File: config.mk
export PLATFORM = ihp-sg13g2
export DESIGN_NAME = code_lock_ctrl
export DESIGN_NICKNAME = d
export VERILOG_FILES = /design/src/rtl/code_lock_ctrl.sv
export SDC_FILE = /design/constraint.sdc
export NUM_CORES = 1
export LEC_CHECK = 0
export BUFFER_PORTS_ARGS = -buffer_cell sg13g2_buf_4
export CORE_UTILIZATION = 61
export DETAILED_ROUTE_END_ITERATION = 8
export PLACE_DENSITY_LB_ADDON = 0.05
export SETUP_SLACK_MARGIN = 0.3
export SYNTH_ARGS = -nofsm -noshare
export SYNTH_HDL_FRONTEND = slang
export SYNTH_SLANG_ARGS = --single-unit
File: constraint.sdc
create_clock -name clk_in -period 1.7 [get_ports clk_in]
set_clock_uncertainty 0.05 [all_clocks]
set_input_delay 0 -clock clk_in [delete_from_list [all_inputs] [get_ports clk_in]]
set_output_delay 0 -clock clk_in [all_outputs]
set_load 0.01 [all_outputs]
File: src/rtl/code_lock_ctrl.sv
//------------------------------------------------------------------------------
//+----------------------------------------------------------------------------+
//| Module      : code_lock_ctrl                                               |
//| Description : Parametrised keypad-lock controller. Digits arrive on sw and  |
//|               are committed with ent, then compared against a stored code. |
//|               After a match the code can be replaced via change. Repeated  |
//|               mismatches trigger a timed lockout. Drives the status LEDs   |
//|               and a multiplexed, active-low seven-segment display.         |
//|                                                                            |
//| Ports       : clk_in    - single clock                                     |
//|               rst       - synchronous active-high reset                    |
//|               clr       - clear / abort (debounced level, rising edge)     |
//|               ent       - commit digit  (debounced level, rising edge)     |
//|               change    - request code change (debounced, rising edge)     |
//|               sw        - digit value, DIGIT_W bits                        |
//|               led       - [0] LOCKED [1] OPEN [2] SET [3] ERROR            |
//|                           [4] LOCKOUT [5] entry in progress                |
//|               AN        - digit anodes, active low                         |
//|               seven_out - segments {g,f,e,d,c,b,a}, active low             |
//|                                                                            |
//| Revision    : 1.0 - initial release                                        |
//+----------------------------------------------------------------------------+
`default_nettype none

module code_lock_ctrl #(
    parameter int                             N_DIGITS    = 4,
    parameter int                             DIGIT_W     = 4,
    parameter logic [N_DIGITS*DIGIT_W-1:0]    RESET_CODE  = 16'h1234,
    parameter int                             MAX_TRIES   = 3,
    parameter int                             LOCK_CYCLES = 100_000_000,
    parameter int                             REFRESH_DIV = 100_000
) (
    input  logic                clk_in,
    input  logic                rst,
    input  logic                clr,
    input  logic                ent,
    input  logic                change,
    input  logic [DIGIT_W-1:0]  sw,
    output logic [5:0]          led,
    output logic [N_DIGITS-1:0] AN,
    output logic [6:0]          seven_out
);

    //--------------------------------------------------------------------------
    // Constants
    //--------------------------------------------------------------------------
    localparam int c_code_w = N_DIGITS * DIGIT_W;
    localparam int c_ptr_w  = $clog2(N_DIGITS + 1);
    localparam int c_idx_w  = (N_DIGITS > 1) ? $clog2(N_DIGITS) : 1;
    localparam int c_try_w  = (MAX_TRIES > 1) ? $clog2(MAX_TRIES + 1) : 1;
    localparam int c_lck_w  = (LOCK_CYCLES > 1) ? $clog2(LOCK_CYCLES) : 1;
    localparam int c_ref_w  = (REFRESH_DIV > 1) ? $clog2(REFRESH_DIV) : 1;

    localparam logic [c_ptr_w-1:0] c_ptr_last  = c_ptr_w'(N_DIGITS - 1);
    localparam logic [c_ptr_w-1:0] c_ptr_full  = c_ptr_w'(N_DIGITS);
    localparam logic [c_idx_w-1:0] c_idx_last  = c_idx_w'(N_DIGITS - 1);
    localparam logic [c_try_w-1:0] c_try_last  = c_try_w'(MAX_TRIES - 1);
    localparam logic [c_lck_w-1:0] c_lck_load  = c_lck_w'(LOCK_CYCLES - 1);
    localparam logic [c_ref_w-1:0] c_ref_last  = c_ref_w'(REFRESH_DIV - 1);

    localparam logic [2:0] c_st_locked  = 3'd0;
    localparam logic [2:0] c_st_check   = 3'd1;
    localparam logic [2:0] c_st_open    = 3'd2;
    localparam logic [2:0] c_st_set     = 3'd3;
    localparam logic [2:0] c_st_error   = 3'd4;
    localparam logic [2:0] c_st_lockout = 3'd5;

    localparam logic [6:0] c_seg_blank = 7'h7F;
    localparam logic [6:0] c_seg_dash  = 7'b0111111;

    //--------------------------------------------------------------------------
    // Hex glyph lookup, active-low {g,f,e,d,c,b,a}
    //--------------------------------------------------------------------------
    function automatic logic [6:0] f_hex_glyph(input logic [3:0] d);
        logic [6:0] g;
        case (d)
            4'h0:    g = 7'b1000000;
            4'h1:    g = 7'b1111001;
            4'h2:    g = 7'b0100100;
            4'h3:    g = 7'b0110000;
            4'h4:    g = 7'b0011001;
            4'h5:    g = 7'b0010010;
            4'h6:    g = 7'b0000010;
            4'h7:    g = 7'b1111000;
            4'h8:    g = 7'b0000000;
            4'h9:    g = 7'b0010000;
            4'hA:    g = 7'b0001000;
            4'hB:    g = 7'b0000011;
            4'hC:    g = 7'b1000110;
            4'hD:    g = 7'b0100001;
            4'hE:    g = 7'b0000110;
            default: g = 7'b0001110;
        endcase
        return g;
    endfunction

    //--------------------------------------------------------------------------
    // Button edge detection. Each level is registered once into r_*_now and
    // the previous sample is kept in r_*_prev. Clearing both on reset makes a
    // button held through reset produce an edge once reset is released.
    //--------------------------------------------------------------------------
    logic r_clr_now, r_clr_prev;
    logic r_ent_now, r_ent_prev;
    logic r_chg_now, r_chg_prev;

    always_ff @(posedge clk_in) begin
        if (rst) begin
            r_clr_now  <= 1'b0;
            r_clr_prev <= 1'b0;
            r_ent_now  <= 1'b0;
            r_ent_prev <= 1'b0;
            r_chg_now  <= 1'b0;
            r_chg_prev <= 1'b0;
        end else begin
            r_clr_now  <= clr;
            r_clr_prev <= r_clr_now;
            r_ent_now  <= ent;
            r_ent_prev <= r_ent_now;
            r_chg_now  <= change;
            r_chg_prev <= r_chg_now;
        end
    end

    logic w_clr_raw, w_ent_raw, w_chg_raw;
    logic w_clr_edge, w_ent_edge, w_chg_edge;

    // Coincident edges resolve clr > ent > change; losers are dropped.
    always_comb begin
        w_clr_raw  = r_clr_now & ~r_clr_prev;
        w_ent_raw  = r_ent_now & ~r_ent_prev;
        w_chg_raw  = r_chg_now & ~r_chg_prev;
        w_clr_edge = w_clr_raw;
        w_ent_edge = w_ent_raw & ~w_clr_raw;
        w_chg_edge = w_chg_raw & ~w_clr_raw & ~w_ent_raw;
    end

    //--------------------------------------------------------------------------
    // Control state
    //--------------------------------------------------------------------------
    logic [2:0]          r_state,    w_state_nxt;
    logic [c_code_w-1:0] r_buf,      w_buf_nxt;
    logic [c_ptr_w-1:0]  r_ptr,      w_ptr_nxt;
    logic [c_code_w-1:0] r_code,     w_code_nxt;
    logic [c_try_w-1:0]  r_tries,    w_tries_nxt;
    logic [c_lck_w-1:0]  r_lock_cnt, w_lock_cnt_nxt;

    // Entry buffer with sw written into slot r_ptr; slot 0 is the MS digit.
    logic [c_code_w-1:0] w_buf_wr;

    always_comb begin
        w_buf_wr = r_buf;
        for (int s = 0; s < N_DIGITS; s++) begin
            if (r_ptr == c_ptr_w'(s)) begin
                w_buf_wr[(N_DIGITS-1-s)*DIGIT_W +: DIGIT_W] = sw;
            end
        end
    end

    always_ff @(posedge clk_in) begin
        if (rst) begin
            r_state    <= c_st_locked;
            r_buf      <= '0;
            r_ptr      <= '0;
            r_code     <= RESET_CODE;
            r_tries    <= '0;
            r_lock_cnt <= '0;
        end else begin
            r_state    <= w_state_nxt;
            r_buf      <= w_buf_nxt;
            r_ptr      <= w_ptr_nxt;
            r_code     <= w_code_nxt;
            r_tries    <= w_tries_nxt;
            r_lock_cnt <= w_lock_cnt_nxt;
        end
    end

    always_comb begin
        w_state_nxt    = r_state;
        w_buf_nxt      = r_buf;
        w_ptr_nxt      = r_ptr;
        w_code_nxt     = r_code;
        w_tries_nxt    = r_tries;
        w_lock_cnt_nxt = r_lock_cnt;

        case (r_state)
            c_st_locked: begin
                if (w_clr_edge) begin
                    w_buf_nxt = '0;
                    w_ptr_nxt = '0;
                end else if (w_ent_edge) begin
                    w_buf_nxt = w_buf_wr;
                    w_ptr_nxt = r_ptr + c_ptr_w'(1);
                    if (r_ptr == c_ptr_last) begin
                        w_ptr_nxt   = c_ptr_full;
                        w_state_nxt = c_st_check;
                    end
                end
            end

            c_st_check: begin
                w_buf_nxt = '0;
                w_ptr_nxt = '0;
                if (r_buf == r_code) begin
                    w_state_nxt = c_st_open;
                    w_tries_nxt = '0;
                end else begin
                    w_tries_nxt = r_tries + c_try_w'(1);
                    if (r_tries == c_try_last) begin
                        w_state_nxt    = c_st_lockout;
                        w_lock_cnt_nxt = c_lck_load;
                    end else begin
                        w_state_nxt = c_st_error;
                    end
                end
            end

            // The dismissing ent edge is consumed here; it stores no digit.
            c_st_error: begin
                if (w_clr_edge || w_ent_edge) begin
                    w_state_nxt = c_st_locked;
                end
            end

            // Counter runs LOCK_CYCLES-1 down to 0, so the state is held for
            // exactly LOCK_CYCLES cycles. All buttons are ignored meanwhile.
            c_st_lockout: begin
                if (r_lock_cnt == '0) begin
                    w_state_nxt = c_st_locked;
                    w_tries_nxt = '0;
                end else begin
                    w_lock_cnt_nxt = r_lock_cnt - c_lck_w'(1);
                end
            end

            c_st_open: begin
                if (w_clr_edge) begin
                    w_state_nxt = c_st_locked;
                end else if (w_chg_edge) begin
                    w_state_nxt = c_st_set;
                    w_buf_nxt   = '0;
                    w_ptr_nxt   = '0;
                end
            end

            c_st_set: begin
                if (w_clr_edge) begin
                    w_state_nxt = c_st_open;
                    w_buf_nxt   = '0;
                    w_ptr_nxt   = '0;
                end else if (w_ent_edge) begin
                    if (r_ptr == c_ptr_last) begin
                        w_code_nxt  = w_buf_wr;
                        w_buf_nxt   = '0;
                        w_ptr_nxt   = '0;
                        w_state_nxt = c_st_locked;
                    end else begin
                        w_buf_nxt = w_buf_wr;
                        w_ptr_nxt = r_ptr + c_ptr_w'(1);
                    end
                end
            end

            default: begin
                w_state_nxt = c_st_locked;
                w_buf_nxt   = '0;
                w_ptr_nxt   = '0;
            end
        endcase
    end

    //--------------------------------------------------------------------------
    // Display refresh: r_idx advances every REFRESH_DIV cycles.
    //--------------------------------------------------------------------------
    logic [c_ref_w-1:0] r_ref_cnt;
    logic [c_idx_w-1:0] r_idx;

    always_ff @(posedge clk_in) begin
        if (rst) begin
            r_ref_cnt <= '0;
            r_idx     <= '0;
        end else if (r_ref_cnt == c_ref_last) begin
            r_ref_cnt <= '0;
            r_idx     <= (r_idx == c_idx_last) ? '0 : r_idx + c_idx_w'(1);
        end else begin
            r_ref_cnt <= r_ref_cnt + c_ref_w'(1);
        end
    end

    //--------------------------------------------------------------------------
    // Output decode. Anode and segment data are both computed from the same
    // r_idx and registered together, so they switch in the same cycle.
    //--------------------------------------------------------------------------
    logic [DIGIT_W-1:0]  w_digit;
    logic [N_DIGITS-1:0] w_an;
    logic [6:0]          w_seg;
    logic [5:0]          w_led;

    always_comb begin
        w_digit = '0;
        for (int s = 0; s < N_DIGITS; s++) begin
            if (r_idx == c_idx_w'(s)) begin
                w_digit = r_buf[(N_DIGITS-1-s)*DIGIT_W +: DIGIT_W];
            end
        end

        // idx 0 (the MS slot) drives the highest anode.
        w_an = '1;
        for (int a = 0; a < N_DIGITS; a++) begin
            if (r_idx == c_idx_w'(N_DIGITS - 1 - a)) begin
                w_an[a] = 1'b0;
            end
        end

        case (r_state)
            c_st_locked, c_st_set: begin
                if (c_ptr_w'(r_idx) < r_ptr) begin
                    w_seg = f_hex_glyph(4'(w_digit));
                end else begin
                    w_seg = c_seg_blank;
                end
            end
            c_st_error, c_st_lockout: w_seg = c_seg_dash;
            default:                  w_seg = c_seg_blank;
        endcase

        w_led    = '0;
        w_led[0] = (r_state == c_st_locked);
        w_led[1] = (r_state == c_st_open);
        w_led[2] = (r_state == c_st_set);
        w_led[3] = (r_state == c_st_error);
        w_led[4] = (r_state == c_st_lockout);
        w_led[5] = (r_ptr != '0);
    end

    always_ff @(posedge clk_in) begin
        if (rst) begin
            led       <= 6'b000001;
            AN        <= '1;
            seven_out <= c_seg_blank;
        end else begin
            led       <= w_led;
            AN        <= w_an;
            seven_out <= w_seg;
        end
    end

endmodule

`default_nettype wire

== Word level (Yosys, flattened, before mapping) ==
Memory sizes are Yosys's and may differ from the RTL's.
Cells that the tools add are included.

* Word-level logic and storage cells: 131
* Register bits after elaboration: 109
* Bits in read-only memories: 112
* Memories: 1

{| class="wikitable"
|+ Memory list
! memory !! words !! width !! rd ports !! clocked after memory_dff !! write ports !! line !! source
|-
| (name not given) || 16 || 7 || 1 || 0 || 0 || 76 || <nowiki>case (d)</nowiki>
|}

* Equality and inequality tests: 28
* Reductions and logical operators: 15
* Add/subtract/negate cells: 5
* Bitwise operators: 12
* Multiplexer cells: 52
* Magnitude comparators: 1

{| class="wikitable"
|+ Operators by type and width
! operator !! number
|-
| $mux 16 || 7
|-
| $mux 27 || 3
|-
| $pmux 16 s4 || 1
|-
| $mux 3 || 19
|-
| $pmux 27 s2 || 1
|-
| $mux 4 || 8
|-
| $logic_not 27->1 || 1
|-
| $sub 27x1->27 const B || 1
|-
| $pmux 3 s6 || 1
|-
| $add 17x1->17 const B || 1
|-
| $eq 17x17->1 const B || 1
|-
| $eq 16x16->1 || 1
|-
| $ne 2x2->1 const B || 7
|-
| $pmux 7 s2 || 1
|-
| $eq 3x2->1 const B || 4
|-
| $pmux 3 s4 || 1
|-
| $ne 3x3->1 const B || 3
|-
| $reduce_and 4->1 || 2
|-
| $reduce_and 8->1 || 1
|-
| $mux 7 || 1
|-
| $and 1x1->1 || 6
|-
| $eq 2x2->1 const B || 3
|-
| $eq 3x1->1 const B || 2
|-
| $eq 3x3->1 const B || 2
|-
| other kinds (18) || 35
|}

== Depth between registers and ports, before layout ==
Gate-level depths: netlist (run 1).

* Depth after elaboration: 8
* Mapped depth: 10

== Worst setup path after synthesis (run 1) ==
Ideal clock, no wire load.

* Kind: reg-to-reg
* Start: reg r_lock_cnt[0]
* End: reg r_lock_cnt[24]
* Data required time: 1.517 ns
* Arrival time: 1.184 ns
* Cell stages (with the launch flop): 9
* Library setup time: 0.133 ns
* Slack: 0.333 ns
* Period minus slack after synthesis: 1.367 ns
* Path through: dfrbpq_1 -> nor4_2 -> nand3_1 -> buf_2 -> nor4_2 -> nor2_1 -> buf_2 -> o21ai_1 -> a221oi_1

* Word-level cells in the longest chain between the ends: 3
* Elaborated cells between the ends (all ways): 6
* Classes of those cells: add/sub: 1; eq/ne: 1; mux: 2; reduce/logical: 2

{| class="wikitable"
|+ Ends and longest elaborated chain
! element !! line !! source
|-
| from (decl) || 145 || <nowiki>logic [c_lck_w-1:0] r_lock_cnt, w_lock_cnt_nxt;</nowiki>
|-
| from (signal assigned) || 173 || <nowiki>r_lock_cnt <= w_lock_cnt_nxt;</nowiki>
|-
| $sub 27x1->27 or $logic_not 27->1 (tied branches) || 231, 227 ||
|-
| $mux 27 or $ne 2x2->1 (tied branches) || - ||
|-
| $pmux 27 s2 or $reduce_and 4->1 (tied branches) || - ||
|}

Parallel ways exist; a longest one is shown, timed or not. The select of a mux whose other input is x is not followed.
A chain may end at the register's enable or synchronous reset.

== Final worst setup path (run 1) ==
* Start: reg r_buf[15]
* End: reg r_lock_cnt[22]

* Word-level cells in the longest chain between the ends: 3

{| class="wikitable"
|+ Ends and longest elaborated chain
! element !! line !! source
|-
| from (decl) || 141 || <nowiki>logic [c_code_w-1:0] r_buf, w_buf_nxt;</nowiki>
|-
| from (signal assigned) || 169 || <nowiki>r_buf <= w_buf_nxt;</nowiki>
|-
| $eq 16x16->1 || 203 || <nowiki>if (r_buf == r_code) begin</nowiki>
|-
| $ne 2x2->1 (no source line) || - ||
|-
| $reduce_and 4->1 (no source line) || - ||
|}

Every way passes these cells.

==> flow_summary.toml, run 1 <==
[run_status]
outcome = "finished, violations left"
violations = "max-fanout violations"

[floorplanning]
rows = 35
die_w_um = 169
ios = 26
die_h_um = 169
taps = 0
die_area_um2 = 28600
initial_core_util_pct = 62.0
core_region_area_um2 = 17700

[place]
detailed_place_hpwl_mm = 15.5
dp_cells = 854
place_area_um2 = 12300
place_congestion = 0.478
port_buffers = 25

[cells_and_area]
antenna_cells = 0
fin_util_pct = 78.9
nets = 959
area_growth_pct = 27.3
layout.cells.non_filler = 951
final_layout_size_suffix_gt1_share_pct = 16.7
fin_area_um2 = 14000

[critical_path]
arrival_ps = 1620
cp-end-kind = "flop"
cp.required_ps = 1870
r2r_start = "r_buf[15]"
critPathKind = "flop to flop"
r2r_end = "r_lock_cnt[22]"
worstPathMaxFanout = 5
r2r_cells = 8
reg2reg_slack_ps = 250
startpoint_type = "flop"

[worst_hold_path]
hold_depth = 3
hold_class = "primary input to flop"
hold_end = "r_ent_prev"
worstHoldStart = "rst"

[routing]
dr.max_layer_used = "Metal5"
wirelength_mm = 22.1
ant_nets = 0
vias = 5888
vias_per_cell = 6.19
wl_metal2_mm = 11.6
route.metal4.wl_mm = 2.16
post_drt_wl_per_cell_um = 23.3
firstDrtPassIters = 5
wl_metal3_mm = 8.29
drc = 0
drt_iter0_drc = 515

[timing]
whs_ps = 146
drv_fanout = 1
maxSlewViolCount = 0
rsz0062_at_grt = "true"
fin_setup_tns_ps = 0
worst_pin_slew_ps = 309
timing.fmax_mhz = 688
setup_violations = 0
final.period_utilization_pct = 85.5
final-hold-violation-count = 0
period_minus_slack_ps = 1450
slew_headroom_pct = 87.7

[clock_network]
htree_levels = 4
cts_tree = "built"
cts.path.max_buffers = 2
cts-root-buf = "buf_4"
path_clk_slew_ps = 40
clock_sinks = 109
cts_made_buffers = 17
clock_latency_ps = 340

[global_route]
antenna_found_initial = 0
grt_pass1_vias = 5396
overflow = 0
grt_max_degree = 17
grt_pass1_wl_mm = 33.7
grtUsageTotal_pct = 10.1

[run]
cap_viol_max_count = 0

[yosys]
syn_inst = 690
ys_types = 35
synth-simple-area-share_pct = 26.7
yosysSeqAreaShare_pct = 48.6
synth_compound_area_share_pct = 10.7
synth_comb_area_leader = "simple AND/OR/NAND/NOR gates"
ys_top_cells_by_count = "dfrbpq_1, nor2_1, nand2_1, o21ai_1"
synth.most_common_cell = "dfrbpq_1"
synth_area_per_cell_um2 = 15.9
muxShareOfSynthArea_pct = 3.86
synth.area.top_cells = "dfrbpq_1, nor2_1, o21ai_1"
synth_seq_cells = 109
synth-main-ff-cell = "dfrbpq_1"
synth.largest_area_cell = "dfrbpq_1"
yosys.area.top_type_share_pct = 48.6
yosys_warnings = 1
syn_area_um2 = 11000
synthXorXnorAreaFrac_pct = 4.76

[power_and_ir_drop]
ir_drop_uv = 8200
p_leak_nw = 324
power_density_nw_per_um2 = 510
-- how the worst max path moves through the flow --
stage	start	end	slack [ps]	cells after the start
3_3_place_gp	r_lock_cnt[7]	r_lock_cnt[9]	80	6
4_1_cts	r_state[1]	r_buf[11]	230	8
3_5_place_dp	r_lock_cnt[20]	r_lock_cnt[8]	60	6
5_1_grt	r_buf[15]	r_lock_cnt[22]	130	8
6_report	r_buf[15]	r_lock_cnt[22]	250	8
2_1_floorplan	r_lock_cnt[0]	r_lock_cnt[24]	330	8
-- kinds of logic after synthesis --
group,count (synthesis)
multiplexers,19
XOR/XNOR,36
buffers and inverters,83
AO/OA/AOI/OAI,120
AND/OR/NAND/NOR,322
other,1
flip-flops,109
-- metal layers --
layer	track usage (%)	vias to the layer above
Metal1	-	2887
Metal2	27.6	2619
Metal3	13.4	372
Metal4	1.07	10
Metal5	0	-
-- per-stage QoR --
step	power, mW	setup WS (ps)
3_5_place_dp	5.30	64.7
2_1_floorplan	4.84	333
3_3_place_gp	5.25	84.7
4_1_cts	6.80	226
5_1_grt	7.40	128
6_report	7.13	247
-- sequential cells by signal (all words and copies together), names as in the netlist --
signal	flops
AN	4
led	6
r_buf	16
r_chg_now	1
r_chg_prev	1
r_clr_now	1
r_clr_prev	1
r_code	16
r_ent_now	1
r_ent_prev	1
r_idx	2
r_lock_cnt	27
r_ptr	3
r_ref_cnt	17
r_state	3
r_tries	2
seven_out	7
-- where the power goes --
group	switching [mW]	internal (mW)
logic	1.12	0.925
clock network	0.614	0.716
registers	0.0820	3.68
total	1.81	5.32
-- critical path, stage by stage, from the launching register on --
cell and delay, ps:
dfrbpq_2 190, xnor2_1 100, nand4_1 180, nor4_2 230
buf_2 150, or4_1 120, nand2_2 110, buf_8 110
a21o_1 100
-- area by class of cell --
| type | count | area [um^2] |
|---|---|---|
| tie | 109 | 791 |
| clock buffer | 17 | 392 |
| inverter | 29 | 160 |
| clock inverter | 3 | 16.3 |
| sequential | 109 | 5370 |
| timing repair buffer | 187 | 2000 |
| fill | 741 | 3730 |
| multi-input combinational | 497 | 5270 |
-- repair_timing --
item | CTS | global route
pin swaps | 25 | 46
endpoints found under the hold margin | 47 | 0
hold buffers | 11 | 0
setup endpoints to repair | 71 | 82
setup buffers | 27 | 39
resized for setup | 41 | 65
-- layout by cell type, fill, tap and decap left out, types with 9 or more instances in the layout --
| cell type | Yosys | layout |
|---|---|---|
| a21oi_1 | 43 | 36 |
| nor3_1 | 30 | 21 |
| nor2b_1 | 17 | 13 |
| a22oi_1 | 12 | 12 |
| o21ai_1 | 50 | 50 |
| dfrbpq_2 | 0 | 14 |
| nand4_1 | 19 | 19 |
| nor2_1 | 81 | 76 |
| xnor2_1 | 25 | 25 |
| mux2_1 | 15 | 15 |
| inv_1 | 29 | 31 |
| nand2_1 | 59 | 56 |
| dfrbpq_1 | 109 | 95 |
| buf_8 | 0 | 30 |
| and2_1 | 14 | 11 |
| xor2_1 | 11 | 11 |
| buf_4 | 1 | 37 |
| nand3b_1 | 10 | 10 |
| nand3_1 | 39 | 39 |
| nor3_2 | 2 | 11 |
| buf_2 | 10 | 27 |
| dlygate4sd3_1 | 0 | 11 |
| buf_1 | 43 | 99 |
| a221oi_1 | 9 | 9 |
| tiehi | 1 | 109 |
(Power assumes the default switching activity.)
==> inputs of run 2 (changes only) <==
ABC_AREA = 1   (was not set)
==> run 2 against run 1 <==
Against the previous run: the run ends with max-fanout violations, negative setup slack unresolved; sequential share of layout area is 0.23 points lower; cell count is 8.8% higher; maximum frequency is 19% lower; largest cell class unchanged; clock power is 9% higher; critical path type unchanged; global-route usage is 0.20 points lower.
==> flow_summary.toml, run 2 <==
[run_status]
outcome = "finished, violations left"
violations = "max-fanout violations, negative setup slack"

[power_and_ir_drop]
pwr-share-clk_pct = 16.2
p_leak_nw = 290
sw_frac_of_total_pct = 30.7
sequentialPowerShare_pct = 46.2
combPwrFrac_pct = 37.6
p_total_mw = 8.91
p_switching_mw = 2.73
intPower_mw = 6.17
ir_drop_uv = 10600
power_density_nw_per_um2 = 633

[yosys]
syn_inst = 736
synth_seq_cells = 109
yosys_warnings = 1
ys_types = 33
synth-main-ff-cell = "dfrbpq_1"
synth.area.top_cells = "dfrbpq_1, nor2_1, nand2_1"
ys_top_cells_by_count = "dfrbpq_1, inv_1, nor2_1, nand2_1, a21oi_1"
yosys.area.top_type_share_pct = 49.8
synth.largest_area_cell = "dfrbpq_1"
syn_area_um2 = 10700
synth_area_per_cell_um2 = 14.6
synth.most_common_cell = "dfrbpq_1"
yosysSeqAreaShare_pct = 49.8

[cells_and_area]
fin_area_um2 = 14100
nets = 1031
layout_common_cells = "buf_1, tiehi, dfrbpq_1, inv_1, nand2_1"
fill_cells = 593
multi_input_area_um2 = 4820
largest_reg_flops = 27
regMostFlops = "r_lock_cnt"
final_common_cell = "buf_1"
final-seq-area_um2 = 5370
layout.cells.non_filler = 1035
area_growth_pct = 31.3
top_regs = "r_lock_cnt: 27 flops, r_ref_cnt: 17 flops"
final_layout_size_suffix_gt1_share_pct = 22.9
antenna_cells = 0

[critical_path]
r2r_end = "r_lock_cnt[6]"
critPathTopFamily = "buffers and inverters"
crit_slowest_cell = "dfrbpq_2"
critPathKind = "flop to flop"
worstPathMaxFanout = 2
r2r_cells = 20
cp_slowest_stage_delay_ps = 190
reg2reg_slack_ps = -100
path_cells = "inv_2 -> nand3_1 -> buf_1 -> buf_2 -> buf_2 -> buf_2 -> buf_2 -> buf_1 -> buf_1 -> buf_1 -> buf_1 -> buf_1 -> buf_1 -> buf_1 -> buf_2 -> buf_8 -> nor2_2 -> inv_2 -> a21oi_1 -> nor3_1"
arrival_ps = 1970
path_depth = 20
r2r_start = "r_lock_cnt[3]"
cp-end-kind = "flop"
critical_path_buf_inv_count = 16
endpoint = "r_lock_cnt[6]"
startpoint_type = "flop"
cp.required_ps = 1860
startpoint = "r_lock_cnt[3]"
path_common_cell = "buf_1"

[routing]
vias_per_cell = 5.72
vias = 5923
drc = 0
ant_nets = 0
drt_iter0_drc = 484
wirelength_mm = 22.1
firstDrtPassIters = 5
post_drt_wl_per_cell_um = 21.3

[timing]
setup_violations = 13
rsz0062_at_grt = "true"
final.period_utilization_pct = 106
timing.fmax_mhz = 555
final-hold-violation-count = 0
maxSlewViolCount = 0
fin_ws_ps = -103
drv_fanout = 1
period_minus_slack_ps = 1800
whs_ps = 154
slew_headroom_pct = 84.7
worst_pin_slew_ps = 382

[floorplanning]
die_h_um = 168
core_region_area_um2 = 17000
die_area_um2 = 28100
die_w_um = 168
ios = 26
rows = 34
taps = 0
initial_core_util_pct = 63.2

[place]
dp_cells = 889
place_congestion = 0.458
detailed_place_hpwl_mm = 14.0
port_buffers = 25
place_area_um2 = 12000

[worst_hold_path]
hold_class = "primary input to flop"

[global_route]
overflow = 0
grt_pass1_wl_mm = 33.0
antenna_found_initial = 0
grtUsageTotal_pct = 9.88
grt_max_degree = 17
grt_pass1_vias = 5482

[clock_network]
cts_made_buffers = 17
clock_sinks = 109
path_clk_slew_ps = 40
htree_levels = 4
cts-root-buf = "buf_4"
clock_latency_ps = 340
cts.path.max_buffers = 2
cts_tree = "built"

[run]
cap_viol_max_count = 0
[run 2: worst min-delay path by stage]
stage	from	end	slack (ps)	depth (start not counted)
floorplan	change	r_chg_now	40	1
global placement	rst	r_tries[0]	120	2
detailed placement	rst	r_state[2]	120	2
CTS	rst	r_state[2]	150	3
global route	ent	r_ent_now	140	3
finish	rst	r_tries[0]	150	3
[run 2: kinds of logic (layout without fill, tap and decap cells)]
| group | after synthesis | count (layout) | synth area share, % |
|---|---|---|---|
| AOI/OAI and AO/OA | 141 | 141 | 12.5 |
| xor gates and xnor gates | 16 | 16 | 2.17 |
| buffers and inverters | 131 | 322 | 8.40 |
| DFF | 109 | 109 | 49.8 |
| other | 1 | 109 | 0.0677 |
| and+or+nand+nor | 338 | 338 | 27.1 |
[run 2: metrics by stage]
step,setup WS [ps],util [%],setup TNS [ps]
6_report,-103,83.0,-550
5_1_grt,-225,83.0,-4650
4_1_cts,50.5,78.0,0
3_5_place_dp,-11.9,70.7,-11.9
3_3_place_gp,88.4,70.7,0
2_1_floorplan,46.3,-,0
[run 2: layer usage]
metal | vias up | share of wire, % | wire [um] | track usage, %
Metal1 | 2954 | - | - | -
Metal2 | 2660 | 54 | 12000 | 27.3
Metal3 | 307 | 38 | 8320 | 13.5
Metal4 | 2 | 8.0 | 1780 | 0.455
Metal5 | - | 0.12 | 26 | 0
[run 2: worst min-delay path, stage by stage]
cell and delay, ps:
dlygate4sd3_1 350, buf_4 120, a21oi_2 30
[run 2: area by class of cell]
cell class | count | share of cell area, %
clock buffers | 29 | 3.40
clock inverters | 3 | 0.116
inverters | 99 | 4.20
multi-input cells | 495 | 34.3
flip-flops and latches | 109 | 38.1
tie cells | 109 | 5.62
repair buffers | 191 | 14.3
[run 2: power by group through the flow]
stage               registers (mW)  clock network, mW  logic, mW
floorplan                     4.09                  0       1.61
finish                        4.11               1.45       3.35
detailed placement            4.13                  0       2.24
global placement              4.11                  0       2.18
global route                  4.14               1.56       3.68
CTS                           4.09               1.47       2.54
[run 2: what timing repair did]
item / 4_1_cts / 5_1_grt
pin swaps: 18 / 40
setup buffers: 71 / 35
hold buffers: 8 / 0
endpoints found under the setup margin: 82 / 85
gates cloned: 0 / 0
endpoints found under the hold margin: 36 / 0
gates resized for setup: 32 / 118
==> inputs of run 3 (changes only) <==
--- a/config.mk
+++ b/config.mk
@@ -9,3 +9,4 @@
 export BUFFER_PORTS_ARGS = -buffer_cell sg13g2_buf_4
-export CORE_UTILIZATION = 61
+export CORE_UTILIZATION = 62
+export CTS_BUF_LIST = sg13g2_buf_2 sg13g2_buf_4 sg13g2_buf_8
 export DETAILED_ROUTE_END_ITERATION = 8
==> constraint.sdc (replaced) <==
create_clock -name clk_in -period 1.7 [get_ports clk_in]
set_clock_uncertainty 0.05 [all_clocks]
set_input_delay 0.34 -clock clk_in [delete_from_list [all_inputs] [get_ports clk_in]]
set_output_delay 0.34 -clock clk_in [all_outputs]
set_load 0.01 [all_outputs]
==> run 3 against run 2 <==
Against the previous run: critical path depth decreased by 6; sequential share of layout area rose by 2.1 points; first-iteration DRC count shrank 39%; power down 6.6%; the run ends with max-fanout violations unresolved; utilization fell by 3.8 points; combinational power is 19% lower; die area is 1.3% lower; clock power increased by 3%.
==> flow_summary.toml, run 3 (synthesis gave the netlist of run 2 again) <==
[cells_and_area]
fill_cells = 688
area_growth_pct = 24.4
top_regs = "r_lock_cnt: 27 flops, r_ref_cnt: 17 flops"
final_layout_size_suffix_gt1_share_pct = 19.7
multi_input_area_um2 = 4680
final_common_cell = "tiehi"
nets = 984
antenna_cells = 0
final-seq-area_um2 = 5360
layout_common_cells = "tiehi, dfrbpq_1, inv_1, buf_1, nand2_1"
fin_area_um2 = 13300
largest_reg_flops = 27
regMostFlops = "r_lock_cnt"

[place]
port_buffers = 25
place_area_um2 = 12000
pre_cts_ws_ps = -75.3
detailed_place_hpwl_mm = 14.0
place_congestion = 0.468

[clock_network]
clock_sinks = 109
htree_levels = 4
cts_tree = "built"
cts_made_buffers = 17
cts.path.max_buffers = 2
path_clk_slew_ps = 40
clock_latency_ps = 340
ctsHoldBuffers = 0
cts-root-buf = "buf_4"

[worst_hold_path]
worstHoldStart = "clr"
hold_end = "r_clr_now"
hold_class = "primary input to flop"
hold_depth = 2

[critical_path]
cp.required_ps = 1870
arrival_ps = 1820
reg2reg_slack_ps = 50
cp-end-kind = "flop"
startpoint_type = "flop"
critPathKind = "flop to flop"
r2r_start = "r_lock_cnt[4]"
worstPathMaxFanout = 5
r2r_end = "r_lock_cnt[8]"
r2r_cells = 14

[routing]
drc = 0
firstDrtPassIters = 5
post_drt_wl_per_cell_um = 20.5
wirelength_mm = 20.2
vias_per_cell = 5.56
vias = 5489
drt_iter0_drc = 296
ant_nets = 0

[timing]
period_minus_slack_ps = 1650
final.period_utilization_pct = 96.9
fin_ws_ps = 52.2
drv_fanout = 1
slew_headroom_pct = 85.1
rsz0062_at_grt = "true"
worst_pin_slew_ps = 374
timing.fmax_mhz = 607
maxSlewViolCount = 0
final-hold-violation-count = 0
whs_ps = 104
setup_violations = 0

[power_and_ir_drop]
p_leak_nw = 302
power_density_nw_per_um2 = 624
ir_drop_uv = 9830
p_total_mw = 8.32

[floorplanning]
die_w_um = 166
ios = 26
initial_core_util_pct = 63.7
die_h_um = 166
core_region_area_um2 = 16800
die_area_um2 = 27700
rows = 34
taps = 0

[run_status]
outcome = "finished, violations left"
violations = "max-fanout violations"

[global_route]
grtUsageTotal_pct = 9.63
antenna_found_initial = 0
grt_pass1_vias = 5298
grt_max_degree = 17
overflow = 0
grt_pass1_wl_mm = 32.0

[run]
cap_viol_max_count = 0
==> run 3: metrics by stage <==
stage          utilization [%]  cells  TNS [ps]
3_3_place_gp              71.4    890         0
6_report                  79.2    988         0
4_1_cts                   76.6    955         0
2_1_floorplan                -    844         0
3_5_place_dp              71.4    890      -192
5_1_grt                   79.2    988      -708
==> run 3: cell type report <==
| type | instances | area share, % |
|---|---|---|
| clock buffer | 29 | 3.76 |
| inverter | 99 | 4.29 |
| multi-input combinational | 495 | 35.1 |
| tie | 109 | 5.93 |
| sequential | 109 | 40.2 |
| timing repair buffer | 144 | 10.5 |
| clock inverter | 3 | 0.122 |
==> run 3: timing repair <==
item,CTS,global route
pin swaps,17,19
gates cloned,0,0
setup buffers,33,33
gates resized for setup,34,44
endpoints found under the setup margin,85,86
==> run 3: worst max path at each step <==
| stage | end | from | depth (start not counted) |
|---|---|---|---|
| after floorplan | r_lock_cnt[17] | r_lock_cnt[1] | 12 |
| after global placement | r_ref_cnt[16] | r_ref_cnt[1] | 12 |
| after detailed placement | r_ref_cnt[16] | r_ref_cnt[1] | 12 |
| after CTS | r_lock_cnt[8] | r_lock_cnt[4] | 14 |
| after global routing | r_lock_cnt[8] | r_buf[1] | 12 |
| final | r_lock_cnt[8] | r_lock_cnt[4] | 14 |
==> run 3: per-layer routing <==
| layer | global-route usage, % | routed length (um) | vias up |
|---|---|---|---|
| Metal2 | 26.1 | 11000 | 2408 |
| Metal5 | 0 | 0 | - |
| Metal1 | - | - | 2862 |
| Metal3 | 13.7 | 8000 | 219 |
| Metal4 | 0.360 | 1170 | 0 |
==> run 3: critical path, cell delays in order (launching register included) <==
cell and delay [ps]:
dfrbpq_2 190, inv_4 30, nand3_1 110, nor3_2 100, nand4_1 110, buf_2 110
nor3_2 90, nand4_1 190, nand2_2 70, nand3_1 120, buf_4 140, buf_4 90
nand2_2 40, nand2_2 50, nor2_2 40
==> run 3: power by group <==
part	internal, mW	switching [mW]	total (mW)
Clock	0.851	0.639	1.49
Combinational	1.11	1.63	2.73
Sequential	3.91	0.184	4.10
